--- config.mk ---
export PLATFORM = ihp-sg13g2
export DESIGN_NAME = run_ctrl_flat
export DESIGN_NICKNAME = d
export VERILOG_FILES = /design/src/rtl/run_ctrl_if.sv /design/src/rtl/run_ctrl.sv /design/src/flat_wrapper.sv
export SDC_FILE = /design/constraint.sdc
export NUM_CORES = 1
export LEC_CHECK = 0
export BUFFER_PORTS_ARGS = -buffer_cell sg13g2_buf_2
export CORE_ASPECT_RATIO = 1.1
export CORE_MARGIN = 20
export CORE_UTILIZATION = 45
export CTS_CLUSTER_SIZE = 6
export DETAILED_ROUTE_END_ITERATION = 16
export PLACE_DENSITY = 0.66
export RECOVER_POWER = 25
export SETUP_SLACK_MARGIN = 0.5
export SKIP_CTS_REPAIR_TIMING = 1
export SLEW_MARGIN = 10
export SYNTH_ARGS = -nofsm -noshare
export SYNTH_HDL_FRONTEND = slang
export SYNTH_SLANG_ARGS = --single-unit
--- constraint.sdc ---
create_clock -name clk -period 3.9 [get_ports clk]
set_clock_uncertainty 0.1 [all_clocks]
set_input_delay 0.195 -clock clk [delete_from_list [all_inputs] [get_ports clk]]
set_output_delay 0.195 -clock clk [all_outputs]
set_load 0.02 [all_outputs]
--- src/rtl/run_ctrl_if.sv ---
`default_nettype none
// ============================================================================
//  Module      : run_ctrl_if
//  Description : Host / processor-facing signal bundle of the run controller.
//                The master side (host plus processor top level) drives the
//                requests; the slave side (run_ctrl) drives start and results.
//  Revision    : 1.0 - initial release
// ============================================================================
interface run_ctrl_if #(
    parameter int CNT_W = 16
);
    logic             go;
    logic             done;
    logic             result_ack;
    logic             start;
    logic             busy;
    logic             result_valid;
    logic [CNT_W-1:0] cycles;
    logic             timed_out;
    logic [7:0]       runs;

    modport master (
        output go, done, result_ack,
        input  start, busy, result_valid, cycles, timed_out, runs
    );

    modport slave (
        input  go, done, result_ack,
        output start, busy, result_valid, cycles, timed_out, runs
    );
endinterface

`default_nettype wire

--- src/rtl/run_ctrl.sv ---
`default_nettype none
// ============================================================================
//  Module      : run_ctrl
//  Description : Run controller in front of the processor top level. On a go
//                request it holds the core in reset for SETTLE cycles, lets it
//                run until done or TIMEOUT, then freezes it and offers the
//                cycle count / timeout flag to the host under valid/ack.
//  Revision    : 1.0 - initial release
// ============================================================================
module run_ctrl #(
    parameter int CNT_W   = 16,
    parameter int TIMEOUT = 4000,
    parameter int SETTLE  = 2
) (
    input  wire logic   clk,
    input  wire logic   rst_n,
    run_ctrl_if.slave   bus
);

    localparam logic [1:0] c_ST_IDLE  = 2'd0;
    localparam logic [1:0] c_ST_RESET = 2'd1;
    localparam logic [1:0] c_ST_RUN   = 2'd2;
    localparam logic [1:0] c_ST_HOLD  = 2'd3;

    localparam int               c_SET_W       = (SETTLE > 1) ? $clog2(SETTLE) : 1;
    localparam logic [c_SET_W-1:0] c_SETTLE_LD = c_SET_W'(SETTLE - 1);
    // One bit wider than the counter so count+1 can never alias TIMEOUT.
    localparam logic [CNT_W:0]   c_TIMEOUT_EXT = (CNT_W + 1)'(TIMEOUT);
    localparam logic [CNT_W-1:0] c_TIMEOUT_CNT = CNT_W'(TIMEOUT);

    logic [1:0]         r_state;
    logic [1:0]         w_state_nxt;
    logic [c_SET_W-1:0] r_settle;
    logic [CNT_W-1:0]   r_count;
    logic [CNT_W:0]     w_count_inc;
    logic               w_hit_to;

    logic               r_start;
    logic               r_busy;
    logic               r_result_valid;
    logic [CNT_W-1:0]   r_cycles;
    logic               r_timed_out;
    logic [7:0]         r_runs;

    logic               w_start_nxt;
    logic               w_busy_nxt;
    logic               w_result_valid_nxt;

    assign w_count_inc = {1'b0, r_count} + {{CNT_W{1'b0}}, 1'b1};
    assign w_hit_to    = (w_count_inc == c_TIMEOUT_EXT);

    // State register.
    always_ff @(posedge clk or negedge rst_n) begin
        if (!rst_n) begin
            r_state <= c_ST_IDLE;
        end else begin
            r_state <= w_state_nxt;
        end
    end

    // Next-state decode; go, done and ack only matter in their own state.
    always_comb begin
        w_state_nxt = r_state;
        case (r_state)
            c_ST_IDLE:  if (bus.go)                w_state_nxt = c_ST_RESET;
            c_ST_RESET: if (r_settle == '0)        w_state_nxt = c_ST_RUN;
            c_ST_RUN:   if (bus.done || w_hit_to)  w_state_nxt = c_ST_HOLD;
            c_ST_HOLD:  if (bus.result_ack)        w_state_nxt = c_ST_IDLE;
            default:                               w_state_nxt = c_ST_IDLE;
        endcase
    end

    // Output decode from the next state so the registered outputs track the state.
    always_comb begin
        w_start_nxt        = (w_state_nxt == c_ST_RUN);
        w_busy_nxt         = (w_state_nxt == c_ST_RESET) || (w_state_nxt == c_ST_RUN);
        w_result_valid_nxt = (w_state_nxt == c_ST_HOLD);
    end

    // Registered control outputs.
    always_ff @(posedge clk or negedge rst_n) begin
        if (!rst_n) begin
            r_start        <= 1'b0;
            r_busy         <= 1'b0;
            r_result_valid <= 1'b0;
        end else begin
            r_start        <= w_start_nxt;
            r_busy         <= w_busy_nxt;
            r_result_valid <= w_result_valid_nxt;
        end
    end

    // Settle/cycle counters and the result registers presented to the host.
    always_ff @(posedge clk or negedge rst_n) begin
        if (!rst_n) begin
            r_settle    <= '0;
            r_count     <= '0;
            r_cycles    <= '0;
            r_timed_out <= 1'b0;
            r_runs      <= 8'd0;
        end else begin
            case (r_state)
                c_ST_IDLE: begin
                    if (bus.go) begin
                        r_settle    <= c_SETTLE_LD;
                        r_cycles    <= '0;
                        r_timed_out <= 1'b0;
                    end
                end
                c_ST_RESET: begin
                    r_count <= '0;
                    if (r_settle != '0) begin
                        r_settle <= r_settle - 1'b1;
                    end
                end
                c_ST_RUN: begin
                    if (bus.done) begin
                        r_cycles    <= r_count;
                        r_timed_out <= 1'b0;
                    end else if (w_hit_to) begin
                        r_cycles    <= c_TIMEOUT_CNT;
                        r_timed_out <= 1'b1;
                    end else begin
                        r_count <= r_count + 1'b1;
                    end
                end
                c_ST_HOLD: begin
                    if (bus.result_ack) begin
                        r_runs <= r_runs + 8'd1;
                    end
                end
                default: begin
                    r_count <= '0;
                end
            endcase
        end
    end

    assign bus.start        = r_start;
    assign bus.busy         = r_busy;
    assign bus.result_valid = r_result_valid;
    assign bus.cycles       = r_cycles;
    assign bus.timed_out    = r_timed_out;
    assign bus.runs         = r_runs;

endmodule

`default_nettype wire

--- src/flat_wrapper.sv ---
// flat-port wrapper written by rule: the top's interface ports become plain ports
module run_ctrl_flat 
#(
    parameter int CNT_W   = 16,
    parameter int TIMEOUT = 4000,
    parameter int SETTLE  = 2
)
  (clk, rst_n, bus_go, bus_done, bus_result_ack, bus_start, bus_busy, bus_result_valid, bus_cycles, bus_timed_out, bus_runs);
  run_ctrl_if #(.CNT_W(CNT_W)) bus_i ();
  input  wire logic clk;
  input  wire logic rst_n;
  input wire logic [$bits(bus_i.go)-1:0] bus_go;
  input wire logic [$bits(bus_i.done)-1:0] bus_done;
  input wire logic [$bits(bus_i.result_ack)-1:0] bus_result_ack;
  output wire logic [$bits(bus_i.start)-1:0] bus_start;
  output wire logic [$bits(bus_i.busy)-1:0] bus_busy;
  output wire logic [$bits(bus_i.result_valid)-1:0] bus_result_valid;
  output wire logic [$bits(bus_i.cycles)-1:0] bus_cycles;
  output wire logic [$bits(bus_i.timed_out)-1:0] bus_timed_out;
  output wire logic [$bits(bus_i.runs)-1:0] bus_runs;
  assign bus_i.go = bus_go;
  assign bus_i.done = bus_done;
  assign bus_i.result_ack = bus_result_ack;
  assign bus_start = bus_i.start;
  assign bus_busy = bus_i.busy;
  assign bus_result_valid = bus_i.result_valid;
  assign bus_cycles = bus_i.cycles;
  assign bus_timed_out = bus_i.timed_out;
  assign bus_runs = bus_i.runs;
  run_ctrl #(.CNT_W(CNT_W), .TIMEOUT(TIMEOUT), .SETTLE(SETTLE)) u_core (.clk(clk), .rst_n(rst_n), .bus(bus_i));
endmodule
==> reports/metrics.yaml, run 1 <==
metal4_length_um: 230
pin_count: 33
drt_first_pass_iters: 4
core_um2: 9010
synth_area_per_cell_um2: 17.7
run_status: "complete, no violations"
critical_path.startpoint_type: "register"
nWellTaps: 0
hold_path_class: "in -> reg"
tritoncts: "built"
place.detailed.hpwl_um: 5440
crit_path_top_delay_cell: "and4_1"
worst_ep_required_time_ns: 3.92
ant_nets: 0
data_arrival_time_of_the_worst_path_ns: 1.57
die_h_um: 141
yosys_register_bits: 47
cts_sink_count: 47
drt_first_iter_violations: 75
cp_cell_sequence: "and4_1, nand4_1, nor3_2, a21oi_2, buf_1, a21o_1"
power_per_cell_area_nw_per_um2: 270
total_power_draw_w: 0.00124
fanout_violations: 0
slew_headroom_pct: 84.2
wl_metal3_um: 3290
worstSetupPathType: "reg -> reg"
area_growth_pct: 9.17
route.detailed.drc: 0
cp-end-kind: "register"
synth_seq_area_share_pct: 54.9
dr_total_vias: 1823
timing_worst_slew_pin_value_ns: 0.396
routedWlPerCell_um: 25.8
grt_usage_pct: 5.67
cell_total_after_placement: 273
cp_slowest_stage_delay_ns: 0.28
period_minus_slack_ns: 1.55
routedLengthmetal2_um: 3780
mappedNetlistArea_um2: 4190
netlist-cell-type-count: 33
cts_inserted_buffers: 9
fin_nets: 289
path_clk_slew_ns: 0.05
finalNonFillerCells: 283
power_leakage_nw: 293
setup_viol: 0
clk_latency_ns: 0.23
unrepaired_setup_endpoints_after_global_routing: "false"
postSynthCellCount: 237
grt.overflow.total: 0
pin_count_of_the_biggest_net_entering_global_routing: 9
max-cap-violations: 0
placement_rows: 26
reg2reg_from: "u_core.r_count[1]"
ctsRootBufferMaster: "buf_4"
nFillCells: 536
design.die.area_um2: 18600
max_freq_mhz: 645
final_core_util_pct: 50.8
htreeDepth: 3
vdd_drop_max_mv: 5.06
synth_nets: 242
insertedDiodeCount: 0
synthFlopType: "dfrbpq_1"
worstSetupStartpoint: "u_core.r_count[1]"
port-buffer-count: 32
hold_violations: 0
timing.final.crit_share_pct: 39.8
total_negative_slack_ns: 0
grt_pass1_vias: 1892
mostFrequentLayoutCells: "47 x dfrbpq_1, 31 x buf_2, 27 x nand2_1"
crit_fanout: 8
final_common_cell: "dfrbpq_1"
synthesis.yosys.warnings: 1
hp-start: "bus_result_ack"
clockBufferDepth: 2
global_route_wire_length_before_repair_um: 11800
wl_um: 7300
initial_antenna_violation_count: 0
drive_above_1_share_pct: 15.9
post_drt_via_cell_ratio: 6.44
initial_core_util_pct: 46.5
gp_congestion: 0.486
timing_max_transition_violations_final: 0
die_w_um: 132
-- sequential cells by signal, summed over array words and instances, names as in the netlist --
| register | flops |
|---|---|
| u_core.bus.cycles | 16 |
| u_core.bus.start | 1 |
| u_core.bus.busy | 1 |
| u_core.r_state | 2 |
| u_core.bus.timed_out | 1 |
| u_core.bus.runs | 8 |
| u_core.bus.result_valid | 1 |
| u_core.r_settle | 1 |
| u_core.r_count | 16 |
-- routing by layer --
layer   GRT usage, %  vias to the layer above  part of all wire, %
Metal1             -                      955                    -
Metal2          14.4                      833                   52
Metal3          8.83                       35                   45
Metal4         0.206                        0                  3.2
Metal5             0                        -                    0
-- per-stage QoR --
| stage | hold WS (ns) | setup WS, ns | cell area (um^2) |
|---|---|---|---|
| after global routing | 0.0899 | 2.23 | 4580 |
| after global placement | 0.170 | 2.36 | 4440 |
| after detailed placement | 0.173 | 2.39 | 4440 |
| after CTS | 0.0752 | 2.37 | 4580 |
| after floorplan | 0.186 | 2.65 | 4190 |
| final | 0.0759 | 2.35 | 4580 |
-- area by class of cell --
type,count,area [um^2],area share [%]
clock buffers,9,131,2.85
inverters,11,59.9,1.31
repair buffers,45,383,8.36
clock inverters,1,5.44,0.119
multi-input cells,170,1700,37.1
flip-flops and latches,47,2300,50.3
-- critical path, delay by kind of cell (launching register included) --
family / cells / cell delay (ns)
flip-flops: 1 / 0.27
AO/OA/AOI/OAI: 2 / 0.27
buffers and inverters: 1 / 0.15
AND/OR/NAND/NOR: 3 / 0.65
-- path summary, 6_finish.rpt --
kind,cells after the start,slack (ns),endpoint
worst max-delay path,6,2.35,u_core.bus.cycles[0]
worst min-delay path,3,0.08,u_core.bus.runs[0]
worst max register to register,6,2.35,u_core.bus.cycles[0]
worst min register to register,2,0.19,u_core.bus.timed_out
max in group asynchronous,4,2.81,u_core.bus.runs[7]
min in group asynchronous,1,0.17,u_core.bus.cycles[13]
-- logic make-up after synthesis --
group | share of synthesized area [%]
AO/OA/AOI/OAI | 10.5
XOR/XNOR | 3.46
buffers and inverters | 4.63
flip-flops | 54.9
multiplexers | 1.73
AND/OR/NAND/NOR | 24.8
-- synthesized netlist by cell type, drive strengths merged, types with 4 or more instances --
cell,n,area (um^2)
dfrbpq,47,2300
nand2,28,207
nand3,18,163
nor2,18,134
a21oi,13,123
o21ai,13,118
a21o,12,152
inv,11,59.9
nor3,10,98.0
buf,9,134
and2,8,72.6
xnor2,7,102
nand4,6,65.3
nor4,6,65.3
nand2b,5,45.4
and4,4,58.1
mux2,4,72.6
-- power by group --
part	internal [W]	switching, W	total (W)
combinational	0.0000820	0.000172	0.000254
clock	0.0000856	0.000104	0.000190
sequential	0.000753	0.0000397	0.000793
No activity file was read; power rests on OpenSTA's default activity.
==> run 2: changes to the inputs <==
clock period = 1.56 ns   (was 3.9 ns; I/O delays follow)
==> run 2 against run 1 <==
  * Non-clock buffer count rose by 50
  * Maximum frequency increased by 18%
  * Worst hold slack lost 0.057 ns
  * Final cell count increased by 20%
  * Utilization grew 6.4 points
  * Global-route usage grew 0.14 points
  * Sequential power increased to 2.5 times the previous value
  * Largest cell class unchanged
  * Largest power group unchanged
  * Highest routed layer is now Metal5
==> reports/metrics.yaml, run 2 (synthesis gave the netlist of run 1 again) <==
run_status: "complete, no violations"
grt_usage_pct: 5.81
mostFrequentLayoutCells: "71 x buf_1, 33 x dfrbpq_1, 23 x nand2_1, 23 x buf_2, 18 x nand3_1"
drive_above_1_share_pct: 21.5
grt_pass1_vias: 1911
core_um2: 9010
pin_count_of_the_biggest_net_entering_global_routing: 9
post_drt_via_cell_ratio: 6.02
clk_latency_ns: 0.23
postPlaceCellArea_um2: 4520
rrSetupSlack_ns: 0.24
route.detailed.drc: 0
timing.final.crit_share_pct: 84.3
crit_fanout: 8
gp_congestion: 0.476
clockBufferDepth: 2
initial_core_util_pct: 46.5
area_growth_pct: 23.0
worstSetupPathType: "reg -> reg"
tritoncts: "built"
design_area_um2: 5160
placement_rows: 26
die_h_um: 141
timing_max_transition_violations_final: 0
max_freq_mhz: 760
setup_viol: 0
cts_sink_count: 47
ctsRootBufferMaster: "buf_4"
period_minus_slack_ns: 1.32
metal4_length_um: 300
fin_nets: 339
global_route_wire_length_before_repair_um: 12100
final.setup.worst_slack_ns: 0.244
timing_worst_slew_pin_value_ns: 0.279
die_w_um: 132
slew_headroom_pct: 88.9
cts_inserted_buffers: 9
data_arrival_time_of_the_worst_path_ns: 1.33
critical_path.startpoint_type: "register"
fanout_violations: 0
routedWlPerCell_um: 24.3
initial_antenna_violation_count: 0
pin_count: 33
ant_nets: 0
htreeDepth: 3
cp-end-kind: "register"
drt_first_pass_iters: 4
nWellTaps: 0
final.hold.worst_slack_ns: 0.0193
grt.overflow.total: 0
worst_ep_required_time_ns: 1.58
vdd_drop_max_mv: 5.74
place_ws_ns: 0.144
power_per_cell_area_nw_per_um2: 641
design.die.area_um2: 18600
port-buffer-count: 32
dr_total_vias: 2040
path_clk_slew_ns: 0.05
wl_metal3_um: 3420
hold_path_class: "in -> reg"
wl_um: 8240
hold_violations: 0
unrepaired_setup_endpoints_after_global_routing: "true"
total_negative_slack_ns: 0
insertedDiodeCount: 0
final_core_util_pct: 57.2
drt_first_iter_violations: 95
place.detailed.hpwl_um: 5690
final_common_cell: "buf_1"
max-cap-violations: 0
power_leakage_nw: 263
routedLengthmetal2_um: 4520
-- run 2: changes by cell type in the layout (fill, tap and decap cells not counted), moves of 3 or more --
cell,change
buf_1,+57
buf_2,-8
buf_8,+3
dfrbpq_1,-14
dfrbpq_2,+14
dlygate4sd3_1,+3
nand2_1,-4
nand2_2,+4
nor2_1,-5
nor2_2,+5
nor3_1,-3
nor3_2,+3
-- run 2: metal layers --
layer,up-vias,part of all wire (%),GRT usage [%]
Metal1,1065,-,-
Metal3,46,41,8.77
Metal4,2,3.6,0
Metal5,-,0.024,0
Metal2,927,55,15.4
-- run 2: power by group --
part / switching, W / internal (W)
Clock: 0.000266 / 0.000257
Sequential: 0.0000976 / 0.00190
Combinational: 0.000489 / 0.000300
Total: 0.000853 / 0.00245
-- run 2: worst max-delay path: stages (launching register included) --
cell and delay (ns):
dfrbpq_2 0.22, and4_2 0.23, nand4_1 0.20, nor3_2 0.14, a21oi_2 0.09, buf_4 0.11
a21o_1 0.11
-- run 2: final timing paths --
path                                         start                      end  cells past startpoint
worst min register to register  u_core.bus.runs[7]       u_core.bus.runs[7]                      1
min in group asynchronous                    rst_n     u_core.bus.cycles[4]                      2
worst max register to register   u_core.r_count[2]     u_core.bus.cycles[0]                      6
worst min-delay path                bus_result_ack  u_core.bus.result_valid                      3
worst max-delay path             u_core.r_count[2]     u_core.bus.cycles[0]                      6
max in group asynchronous                    rst_n  u_core.bus.result_valid                      4
-- run 2: final cells by class --
class | instances | area, um^2
clock inverter | 1 | 5.44
clock buffer | 15 | 174
inverter | 11 | 59.9
sequential | 47 | 2330
fill | 509 | 3850
multi-input combinational | 170 | 1770
timing repair buffer | 95 | 815
-- run 2: metrics by stage --
| step | std cells | power (W) |
|---|---|---|
| floorplan | 237 | 0.00245 |
| global placement | 279 | 0.00266 |
| detailed placement | 279 | 0.00267 |
| CTS | 295 | 0.00319 |
| global route | 339 | 0.00347 |
| finish | 339 | 0.00331 |
